==> config.mk <==
export PLATFORM = asap7
export DESIGN_NAME = seq_detector_param
export DESIGN_NICKNAME = d
export VERILOG_FILES = /design/src/rtl/seq_detector_param.sv
export SDC_FILE = /design/constraint.sdc
export NUM_CORES = 1
export LEC_CHECK = 0
export BUFFER_PORTS_ARGS = -buffer_cell BUFx2_ASAP7_75t_R
export CELL_PAD_IN_SITES_DETAIL_PLACEMENT = 1
export CELL_PAD_IN_SITES_GLOBAL_PLACEMENT = 2
export CORE_UTILIZATION = 36
export CORNER = TC
export CTS_CLUSTER_DIAMETER = 50
export DETAILED_ROUTE_END_ITERATION = 10
export PLACE_DENSITY_LB_ADDON = 0.1
export SLEW_MARGIN = 20
export SYNTH_ARGS = -nofsm -noshare
export SYNTH_HDL_FRONTEND = slang
export SYNTH_SLANG_ARGS = --single-unit
==> constraint.sdc <==
# times in ps, capacitances in fF
create_clock -name i_clk -period 710 [get_ports i_clk]
set_clock_uncertainty 5 [all_clocks]
set_input_delay 142 -clock i_clk [delete_from_list [all_inputs] [get_ports i_clk]]
set_output_delay 142 -clock i_clk [all_outputs]
set_load 2 [all_outputs]
==> src/rtl/seq_detector_param.sv <==
// Serial pattern detector with a runtime-loadable PAT_W-bit pattern, optional
// overlapping detection, a registered match pulse and a saturating match counter.
module seq_detector_param #(
  parameter int unsigned           PAT_W     = 4,
  parameter logic [PAT_W-1:0]      PAT_RESET = 4'b1011,
  parameter bit                    OVERLAP   = 1'b1,
  parameter int unsigned           CNT_W     = 8
) (
  input  logic             i_clk,
  input  logic             i_rst_n,
  input  logic             i_x_valid,
  input  logic             i_x_in,
  input  logic             i_clear,
  input  logic             i_pat_load,
  input  logic [PAT_W-1:0] i_pat_in,
  output logic             o_y_out,
  output logic [CNT_W-1:0] o_match_count,
  output logic             o_count_sat
);

  localparam int unsigned      FILL_W    = $clog2(PAT_W + 1);
  localparam logic [FILL_W-1:0] FILL_FULL = FILL_W'(PAT_W);

  logic [PAT_W-1:0]  r_pat;
  logic [PAT_W-1:0]  r_hist;
  logic [FILL_W-1:0] r_fill;
  logic              r_y;
  logic [CNT_W-1:0]  r_cnt;
  logic              r_sat;

  logic [PAT_W-1:0]  w_hist_n;
  logic [FILL_W-1:0] w_fill_n;
  logic              w_match;
  logic              w_cnt_max;

  always_comb begin
    w_hist_n  = {r_hist[PAT_W-2:0], i_x_in};
    w_fill_n  = (r_fill == FILL_FULL) ? r_fill : r_fill + FILL_W'(1);
    w_match   = (w_fill_n == FILL_FULL) && (w_hist_n == r_pat);
    w_cnt_max = &r_cnt;
  end

  always_ff @(posedge i_clk or negedge i_rst_n) begin
    if (!i_rst_n) begin
      r_pat  <= PAT_RESET;
      r_hist <= '0;
      r_fill <= '0;
      r_y    <= 1'b0;
      r_cnt  <= '0;
      r_sat  <= 1'b0;
    end else if (i_pat_load) begin
      // New pattern invalidates any partial history but keeps statistics.
      r_pat  <= i_pat_in;
      r_hist <= '0;
      r_fill <= '0;
      r_y    <= 1'b0;
    end else if (i_clear) begin
      r_hist <= '0;
      r_fill <= '0;
      r_y    <= 1'b0;
      r_cnt  <= '0;
      r_sat  <= 1'b0;
    end else if (i_x_valid) begin
      r_hist <= w_hist_n;
      // Non-overlapping mode forces PAT_W fresh bits before the next match.
      r_fill <= (w_match && !OVERLAP) ? '0 : w_fill_n;
      r_y    <= w_match;
      if (w_match) begin
        if (w_cnt_max) begin
          r_sat <= 1'b1;
        end else begin
          r_cnt <= r_cnt + CNT_W'(1);
        end
      end
    end else begin
      r_y <= 1'b0;
    end
  end

  assign o_y_out       = r_y;
  assign o_match_count = r_cnt;
  assign o_count_sat   = r_sat;

endmodule

## After elaboration in Yosys (flattened, before gate mapping)

Cells that the tools add are included.
Widths: inputs -> output; s select.

- Bits in registers: 20
- Bits in latches: 0
- Bits in writable memories: 0
- ROM bits: 0
- Bits of input ports: 10
- Output and inout bits: 10
- Word-level logic and storage cells: 39
- Memories: 0

- $add $sub $neg: 2
- Multipliers: 0
- Div/mod/pow operators: 0
- Order comparisons: 0
- Equality and inequality tests: 4
- Shifts and indexed selects: 0
- Multiplexer cells: 18
- Bitwise gates (word level): 1
- Reductions and logical operators: 8

Operators with widths:

| operator | number |
|---|---|
| $mux 8 | 4 |
| $mux 3 | 7 |
| $add 8x1->8 const B | 1 |
| $reduce_and 4->1 | 2 |
| $reduce_and 8->1 | 1 |
| $mux 1 | 7 |
| $eq 3x3->1 const B | 2 |
| $reduce_bool 2->1 | 3 |
| $eq 4x4->1 | 1 |
| $add 3x1->3 const B | 1 |
| $reduce_bool 3->1 | 1 |
| $ne 2x2->1 const B | 1 |
| $logic_and 1x1->1 | 1 |
| $not 1->1 | 1 |

## Depth between registers and ports, before layout

Gate-level depths: netlist of the first run.

- Depth in word-level cells: 7
- Gate-level depth with buffers: 6

## Least setup slack after synthesis of the first run

OpenSTA, ideal clock, no wires.

- Path kind: input to register
- Start point: input i_x_in
- End point: register r_cnt[2], in the netlist o_match_count[2]
- Arrival: 309.6 ps
- Required time: 686.0 ps
- Path slack: 376.4 ps
- Cell stages on the path: 5
- Path buffers: 0
- Cell sequence: XNOR2x1 > OR3x1 > AOI211x1 > AND5x1 > AO211x2

- Cells in the longest elaborated chain, start to end: 4

Ends and longest elaborated chain:

| item | RTL line | RTL |
|---|---|---|
| from (decl) | 12 | `input logic i_x_in,` |
| $eq 4x4->1 | 39 | `w_match = (w_fill_n == FILL_FULL) && (w_hist_n == r_pat);` |
| $logic_and 1x1->1 | 39 |  |
| $reduce_bool 2->1 (no source line) | n/a |  |
| $reduce_and 4->1 (no source line) | n/a |  |
| to (signal assigned) | 72 | `r_cnt <= r_cnt + CNT_W'(1);` |
| to (decl) | 28 | `logic [CNT_W-1:0] r_cnt;` |

Every way passes these cells.
A chain may end at the register's enable or synchronous reset.

## Worst setup path after layout of the first run

- Start point: register r_cnt[0], in the netlist o_match_count[0]
- End point: output o_match_count[0]

RTL lines:

| item | RTL line | RTL |
|---|---|---|
| to (decl) | 17 | `output logic [CNT_W-1:0] o_match_count,` |

No word-level cell between the ends.

==> summary.md, run 1 <==
| Metric | Value |
|---|---|
| Starting Density | between 30 and 40% |
| Top-Level Pins | 20 |
| Setup tns final | 0 ps |
| First-pass GRT wire length | roughly 560 um |
| Slowest-stage cell, CP | DFFASRHQNx1 |
| Yosys top cell by area | DFFASRHQNx1 |
| Clock network fraction of total power | between 30 and 40% |
| Clk buf depth | 2 |
| Int Pwr | 0.0390 mW |
| Critical path required time | 563 ps |
| Fmax | roughly 2.9 GHz |
| Via count | about 1200 |
| Die area | 81.0 um^2 |
| Share of cells above drive strength 1 | 32.1% |
| CP bufs+invs | 2 |
| Hold Fails Final Rpt | 0 |
| Post-DP HPWL | 263 um |
| Fin area | 21.3 um^2 |
| Clk sinks | 20 |
| Core Region | about 47 um^2 |
| Worst Max-Slew Pin Slew | 94.8 ps |
| Min-delay src | o_count_sat |
| Root Buffer | BUFx2 |
| Ranking of synthesized cells by area | DFFASRHQNx1 (43%), NOR2x1 (6.0%), INVx1 (4.7%), OR3x1 (4.5%), OA31x2 (3.7%) |
| Lkg Pwr | 13.6 nW |
| Synth Warn # | 1 |
| Unrepaired setup endpoints after global routing | no |
| Synth-to-Final Area Change | 20.5% |
| Max Fanout on Critical Path | 6 |
| Cell count of the worst hold path | 1 |
| Max-slew violation count | 0 |
| Final Critical Period | 347 ps |
| Drt pass-1 iters | 2 |
| Initial drt markers | 10 |
| Syn Area/Cell | 0.143 um^2 |
| Slowest stage delay, CP | a little under 90 ps |
| Overall routing resource usage | under 10% |
| Grt total ovfl | 0 |
| Gate power share | 22.3% |
| CP Capture Type | output port |
| Final nets | between 150 and 200 |
| Die X-Extent | about 9 um |
| Antenna diodes | 0 |
| Antenna-violating nets left | 0 |
| Crit-path cells | INVx1 > BUFx2 |
| CP arrival | 200 ps |
| Drt via density | 5.82 |
| Pin count of the biggest net entering global routing | 21 |
| Flop and latch count out of synthesis | 20 |
| Final cycle utilization of the critical path | 48.9% |
| Top cells by count, synth | DFFASRHQNx1 (20), INVx1 (19), NOR2x1 (12), OR3x1 (9), AND2x2 (7) |
| FP Rows | 25 |
| Skew-Pair Late Insertion Delay | 47 ps |
| Critical register-to-register path endpoint | o_match_count[2] |
| Most common cell in the synthesized netlist | DFFASRHQNx1 |
| Final setup fails | 0 |
| GPL Wtd Cong | a little over 0.5 |
| Cts hold-fix bufs | 0 |
| Cts bufs inserted | 3 |
| H-tree levels | 1 |
| Reg2Reg Depth | 5 |
| Net Sw Power | approximately 0.020 mW |
| # DRC | 0 |
| Worst Hold Class | register to register |
| Ys async rst share | 100% |
| Synth top area share | 43.0% |
| CTS tree | built |
| Die H | 9 um |
| Most used DFF post-synth | DFFASRHQNx1 |
| Max-Cap Viols | 0 |
| Yosys cell types | 29 |
| Register area share after synthesis | approximately 43% |
| Drt wl/cell | between 1.5 and 2 um |
| Register-to-Register Setup Slack | 412 ps |
| IO Port Bufs | 19 |
| CP Class | register to output port |
| Fillers | 323 |
| Switch share | 34.1% |
| Min-Delay Endpoint | o_count_sat |
| Max transition margin | between 70% and 80% |
| Clock slew at the register clock pins of the worst setup and hold paths | 35 ps |
| Synthesized instance count | approximately 120 |
| Status | finished clean |
| Number of gates resized after CTS | 0 |
| Cell Area, Synth | around 18 um^2 |
| Maximum vdd drop | 0.000531 V |
| Dpl cell area | 20.9 um^2 |
| CP top delay family | flip-flops |
| DRT Wirelength | around 340 um |
| P per Cell Area | 2790 mW/mm^2 |
| Sequential share of power | 44.9% |
| Worst setup SP type | register |
| Worst reg2reg startpoint | r_hist[0] |
| Setup bufs post-CTS | 0 |
| Number of global-route vias before repair | around 1200 |
[power groups by stage]
| stage | Clock [mW] | Combinational [mW] | Sequential [mW] |
|---|---|---|---|
| 2_1_floorplan | 0 | 0.0101 | 0.0268 |
| 3_3_place_gp | 0 | 0.0130 | 0.0272 |
| 3_5_place_dp | 0 | 0.0132 | 0.0273 |
| 4_1_cts | 0.0203 | 0.0132 | 0.0265 |
| 5_1_grt | 0.0211 | 0.0139 | 0.0267 |
| 6_report | 0.0195 | 0.0132 | 0.0266 |
[registers in the layout, summed over array words and instances (netlist names)]
signal	count
o_match_count	8
r_hist	3
o_count_sat	1
r_pat	4
o_y_out	1
r_fill	3
[layer usage]
metal | routed length, um | global-route usage (%)
M4 | 19 | 1.46
M3 | 161 | 10.2
M7 | 0 | 0
M2 | 151 | 13.7
M5 | 11 | 2.07
M6 | 0 | 0
[worst register-to-register path, delay by kind of cell, from the launching register on]
| family | cells | stage delay (ps) |
|---|---|---|
| simple gates | 2 | 91 |
| xor+xnor | 1 | 33 |
| flops | 1 | 81 |
| compound gates | 2 | 74 |
[area by class of cell]
class / count / area (um^2) / area share [%]
multi-input combinational: 77 / 8.73 / 41.1
sequential: 20 / 7.58 / 35.7
tap: 50 / 1.46 / 6.86
timing repair buffer: 19 / 1.39 / 6.52
tie: 20 / 0.875 / 4.12
inverter: 19 / 0.831 / 3.91
clock buffer: 4 / 0.394 / 1.85
[logic make-up after synthesis]
logic type                after synthesis  share of synthesized area (%)
and+or+nand+nor                        49                           25.7
buffers and inverters                  25                           7.27
other                                   1                          0.248
AOI/OAI and AO/OA                      24                           20.0
DFF                                    20                           43.0
xor gates and xnor gates                4                           3.80
[per-stage QoR]
| step | utilization [%] | worst slack [ps] | total power [mW] | hold slack (ps) | std cells |
|---|---|---|---|---|---|
| after floorplan | - | 376 | 0.0368 | 51.1 | 142 |
| after global placement | 44.4 | 344 | 0.0403 | 53.3 | 205 |
| after detailed placement | 44.4 | 341 | 0.0405 | 53.8 | 205 |
| after CTS | 45.2 | 361 | 0.0600 | 51.7 | 209 |
| after global routing | 45.2 | 354 | 0.0618 | 52.3 | 209 |
| final | 45.2 | 363 | 0.0592 | 51.2 | 209 |
[worst max path at each step]
stage | start | end | slack, ps | depth (start not counted)
2_1_floorplan | i_x_in | o_match_count[2] | 376 | 5
6_report | o_match_count[0] | o_match_count[0] | 363 | 2
4_1_cts | o_match_count[0] | o_match_count[0] | 361 | 2
3_3_place_gp | i_x_in | o_match_count[2] | 344 | 6
3_5_place_dp | i_x_in | o_match_count[2] | 341 | 6
5_1_grt | o_match_count[0] | o_match_count[0] | 354 | 2
[cells in the final DEF, fill, tap and decap left out, drive strengths merged]
cell type / instances
AND4: 2
XNOR2: 2
INV: 19
OR4: 5
AO21: 5
OA211: 5
OA21: 2
AO31: 2
DFFASRHQN: 20
AO221: 1
AOI21: 2
OR3: 9
TIEHI: 20
AND5: 3
NAND2: 6
XOR2: 2
BUF: 23
NOR2: 12
AND3: 2
AND2: 7
AO211: 2
AOI211: 1
OR2: 2
OR5: 1
OA31: 3
AOI22: 1
Note: power is estimated with default switching activity, not from simulation.
==> run 2, diff against run 1 <==
CORE_UTILIZATION = 34   (was 36)
clock period = 300 ps   (was 710 ps; I/O delays follow)
==> summary.md, run 2 (same netlist as run 1, synthesis figures left out) <==
| Metric | Value |
|---|---|
| Worst Hold Class | input pin to async pin |
| Status | finished clean |
| Antenna-violating nets left | 0 (unchanged) |
| Max reg flops | 8 (unchanged) |
| Drt via density | 5.79 (-0.49%) |
| DRT Wirelength | 343 um (unchanged) |
| Cts bufs inserted | 3 (unchanged) |
| Root Buffer | BUFx2 |
| Synth-to-Final Area Change | 24.8% |
| Pin count of the biggest net entering global routing | 21 (unchanged) |
| IO Port Bufs | 19 (unchanged) |
| P per Cell Area | 6450 mW/mm^2 (+130%) |
| Lkg Pwr | 14.9 nW (+9.8%) |
| First-pass GRT wire length | 563 um (+0.90%) |
| Share of cells above drive strength 1 | 35.3% (+3.3 points) |
| GPL Wtd Cong | 0.491 (-2.3%) |
| Non-Filler Instances | 219 (+4.8%) |
| Setup tns final | 0 ps (unchanged) |
| Drt wl/cell | 1.57 um (-4.6%) |
| Final cycle utilization of the critical path | 97.0% |
| # DRC | 0 (unchanged) |
| Cts hold-fix bufs | 0 (unchanged) |
| Initial drt markers | 29 (+19) |
| Worst setup SP type | register |
| Die area | 84.7 um^2 (+4.6%) |
| Fmax | about 3.4 GHz |
| Reg2Reg Depth | 5 (unchanged) |
| Skew-Pair Late Insertion Delay | 47 ps (about the same) |
| Clk sinks | 20 (unchanged) |
| H-tree levels | 1 (unchanged) |
| Antenna diodes | 0 (unchanged) |
| Hold Fails Final Rpt | 0 (unchanged) |
| CP Class | register to register |
| Most frequent cells in the layout | BUFx2 (22), DFFASRHQNx1 (20), TIEHIx1 (20) |
| Maximum vdd drop | 0.00161 V (+200%) |
| Die X-Extent | 9.20 um (+2.3%) |
| FP Rows | 26 (+4.0%) |
| Most common library cell in the layout ignoring fill and taps | BUFx2 |
| Critical path required time | 327 ps (-236 ps) |
| Number of global-route vias before repair | 1253 (+4.2%) |
| CP arrival | 318 ps (+118 ps) |
| PnR worst setup slack | 8.86 ps (-354 ps) |
| Final nets | 178 (+4.7%) |
| CP Capture Type | register |
| Post-place setup slack | 13.8 ps (-327 ps) |
| Power, Total | 0.142 mW (+140%) |
| Overall routing resource usage | 5.15% (-0.43 points) |
| Fillers | 330 (+2.2%) |
| Drt pass-1 iters | 2 (unchanged) |
| Starting Density | 35.3% (-2.3 points) |
| Max-slew violation count | 0 (unchanged) |
| Final Critical Period | 291 ps |
| Worst Max-Slew Pin Slew | 93.6 ps (-1.22 ps) |
| Core Region | 50.0 um^2 (+6.4%) |
| Clk buf depth | 2 (unchanged) |
| Grt total ovfl | 0 (unchanged) |
| Via count | 1269 (+4.3%) |
| Max Fanout on Critical Path | 8 (+2) |
| Final setup fails | 0 (unchanged) |
| CTS tree | built |
| Core Util, Final | 44.0% (-1.2 points) |
| Clock slew at the register clock pins of the worst setup and hold paths | 36 ps (about the same) |
| Area occupied by multi-input gates | 8.73 um^2 (unchanged) |
| Max transition margin | 70.7% (+0.38 points) |
| Top-Level Pins | 20 (unchanged) |
| Max-Cap Viols | 0 (unchanged) |
| FF/Latch Area | 7.58 um^2 (unchanged) |
| Setup bufs post-CTS | 0 (unchanged) |
| Placed cell count | 215 (+4.9%) |
| Number of gates resized after CTS | 0 (unchanged) |
| Unrepaired setup endpoints after global routing | no |
| Die H | 9.20 um (+2.3%) |
| Post-DP HPWL | 257 um (-2.1%) |
[run 2: path summary, 6_finish.rpt]
path                            slack [ps]          endpoint         from
worst max-delay path                     9  o_match_count[2]     r_pat[1]
worst min-delay path                    13         r_hist[0]      i_rst_n
worst max register to register           9  o_match_count[2]     r_pat[1]
worst min register to register          52       o_count_sat  o_count_sat
max in group asynchronous              227          r_pat[1]      i_rst_n
min in group i_clk                      21          r_pat[3]  i_pat_in[3]
[run 2: stage by stage]
| step | hold WS (ps) | area, um^2 |
|---|---|---|
| after floorplan | 28.3 | 18.5 |
| after detailed placement | 54.0 | 21.6 |
| final | 13.1 | 22.0 |
| after global routing | 12.7 | 22.0 |
| after global placement | 53.2 | 21.6 |
| after CTS | 13.0 | 22.0 |
[run 2: where the power goes]
group	switching (mW)	leakage (nW)	internal [mW]	total (mW)
registers	0.00557	3.02	0.0559	0.0615
logic	0.0176	11.4	0.0165	0.0341
clock network	0.0249	0.443	0.0215	0.0464
total	0.0481	14.9	0.0939	0.142
[run 2: critical path, cell delays in order, from the launching register on]
cell and delay, ps:
DFFASRHQNx1 75, XOR2x1 32, OR3x1 37, AOI211x1 48, AND5x1 53, AO211x2 26
[run 2: cell type report]
| class | count | share of cell area [%] |
|---|---|---|
| inverters | 19 | 3.77 |
| repair buffers | 27 | 9.47 |
| tie cells | 20 | 3.97 |
| clock buffers | 4 | 1.79 |
| flip-flops and latches | 20 | 34.4 |
| multi-input cells | 77 | 39.7 |
| well taps | 52 | 6.89 |
[run 2: per-layer routing]
layer | GRT usage, % | vias to the layer above | wire length (um)
M3 | 9.92 | 51 | 160
M2 | 11.8 | 726 | 152
M4 | 1.76 | 8 | 22
M1 | - | 484 | -
M5 | 1.64 | 0 | 8
M7 | 0 | - | 0
M6 | 0 | 0 | 0
==> run 3, diff against run 2 <==
PLACE_DENSITY = 0.79   (was not set)
PLACE_DENSITY_LB_ADDON = not set   (was 0.1)
==> summary.md, run 3 (same netlist as run 1, synthesis figures left out) <==
| Metric | Value |
|---|---|
| Status | finished clean |
| FF/Latch Area | 7.58 um^2 (unchanged) |
| Most frequent cells in the layout | BUFx2 (22), DFFASRHQNx1 (20), TIEHIx1 (20) |
| Lkg Pwr | 14.9 nW (about the same) |
| # DRC | 0 (unchanged) |
| Core Region | 50.0 um^2 (unchanged) |
| Drt wl/cell | 1.66 um (+5.8%) |
| Slowest-stage cell, CP | DFFASRHQNx1 |
| Grt total ovfl | 0 (unchanged) |
| PnR worst setup slack | 19.0 ps (+10.2 ps) |
| Post-place setup slack | 17.9 ps (+4.05 ps) |
| CP Capture Type | register |
| Unrepaired setup endpoints after global routing | no |
| Die area | 84.7 um^2 (unchanged) |
| Max transition margin | 69.2% (-1.6 points) |
| Skew-Pair Late Insertion Delay | 47 ps (about the same) |
| Number of gates resized after CTS | 0 (unchanged) |
| Worst reg2reg startpoint | r_pat[2] |
| Die X-Extent | 9.20 um (unchanged) |
| Post-DP HPWL | 278 um (+8.0%) |
| CP Class | register to register |
| Max reg flops | 8 (unchanged) |
| Clock slew at the register clock pins of the worst setup and hold paths | 36 ps (about the same) |
| Pin count of the biggest net entering global routing | 21 (unchanged) |
| Area occupied by multi-input gates | 8.73 um^2 (unchanged) |
| IO Port Bufs | 19 (unchanged) |
| Final hold slack | 14.3 ps (+1.20 ps) |
| Maximum vdd drop | 0.00155 V (-4.2%) |
| CP arrival | 308 ps (-10 ps) |
| Top-Level Pins | 20 (unchanged) |
| Final Critical Period | 281 ps (-10.2 ps) |
| DRT Wirelength | 363 um (+5.8%) |
| Share of cells above drive strength 1 | 35.3% (unchanged) |
| Cts bufs inserted | 3 (unchanged) |
| Number of global-route vias before repair | 1333 (+6.4%) |
| Die H | 9.20 um (unchanged) |
| Antenna diodes | 0 (unchanged) |
| Setup bufs post-CTS | 0 (unchanged) |
| Max-slew violation count | 0 (unchanged) |
| Critical register-to-register path endpoint | o_match_count[0] |
| Register-to-Register Setup Slack | 19 ps (+10 ps) |
| Max-Cap Viols | 0 (unchanged) |
| Crit-path cells | XOR2x2 > OR3x1 > AOI211x1 > BUFx3 > AO31x2 > OA31x2 |
| Root Buffer | BUFx2 |
| H-tree levels | 1 (unchanged) |
| Final cycle utilization of the critical path | 93.7% (-3.4 points) |
| Overall routing resource usage | 5.58% (+0.44 points) |
| Setup tns final | 0 ps (unchanged) |
| GPL Wtd Cong | 0.486 (-1.1%) |
| Worst Max-Slew Pin Slew | 98.7 ps (+5.09 ps) |
| Via count | 1283 (+1.1%) |
| Clk sinks | 20 (unchanged) |
| Antenna-violating nets left | 0 (unchanged) |
| Most common library cell in the layout ignoring fill and taps | BUFx2 |
| CTS tree | built |
| Initial drt markers | 30 (+3.4%) |
| Max Fanout on Critical Path | 6 (-2) |
| Starting Density | 35.3% (unchanged) |
| Final setup fails | 0 (unchanged) |
| Worst Hold Class | input pin to async pin |
| Clk buf depth | 2 (unchanged) |
| First-pass GRT wire length | 609 um (+8.2%) |
| P per Cell Area | 6520 mW/mm^2 (+1.1%) |
| Fmax | 3.56 GHz (+3.6%) |
| Cts hold-fix bufs | 0 (unchanged) |
| Reg2Reg Depth | 6 (+1) |
| FP Rows | 26 (unchanged) |
| Worst setup SP type | register |
| Fillers | 334 (+1.2%) |
| Slowest stage delay, CP | 75 ps (about the same) |
| Hold Fails Final Rpt | 0 (unchanged) |
| Synth-to-Final Area Change | 24.8% (unchanged) |
| Critical path required time | 327 ps (about the same) |
| Final nets | 178 (unchanged) |
| Drt via density | 5.86 (+1.1%) |
| Drt pass-1 iters | 3 (+1) |
==> run 3: cell counts in the layout (fill, tap and decap cells not counted) <==
Identical to the previous run, type by type.
==> run 3: cell type report <==
type	instances	area share (%)
tap	52	6.89
timing repair buffer	27	9.47
tie	20	3.97
multi-input combinational	77	39.7
sequential	20	34.4
inverter	19	3.77
clock buffer	4	1.79
==> run 3: power by group <==
group	internal (mW)	switching, mW	leakage, nW	total, mW
Clock	0.0215	0.0252	0.443	0.0467
Combinational	0.0171	0.0185	11.4	0.0356
Sequential	0.0559	0.00536	3.02	0.0613
==> run 3: how the worst max path moves through the flow <==
stage / start / end / slack (ps) / cells after the start
global placement: i_x_in / o_match_count[1] / 23 / 7
detailed placement: i_x_in / o_match_count[1] / 18 / 7
global route: r_pat[1] / o_match_count[0] / 10 / 6
finish: r_pat[2] / o_match_count[0] / 19 / 6
CTS: r_pat[1] / o_match_count[1] / 17 / 6
floorplan: r_hist[0] / o_match_count[2] / 23 / 5
==> run 3: critical path: cells and delay by family, from the launching register on <==
family                 cells  cell delay (ps)
AO/OA/AOI/OAI              3               86
flip-flops                 1               75
XOR/XNOR                   1               34
AND/OR/NAND/NOR            1               33
buffers and inverters      1               32
==> run 3: stage by stage <==
| step | cells | total power, mW | area, um^2 | util [%] |
|---|---|---|---|---|
| floorplan | 142 | 0.0872 | 18.5 | - |
| global placement | 215 | 0.0981 | 21.6 | 43.2 |
| detailed placement | 215 | 0.0988 | 21.6 | 43.2 |
| CTS | 219 | 0.145 | 22.0 | 44.0 |
| global route | 219 | 0.149 | 22.0 | 44.0 |
| finish | 219 | 0.144 | 22.0 | 44.0 |
==> run 3: layer usage <==
metal	vias up	GRT usage, %	wire (um)
M3	52	11.3	183
M4	16	1.57	20
M1	485	-	-
M7	-	0	0
M6	0	0	0
M5	0	2.43	15
M2	730	11.9	144
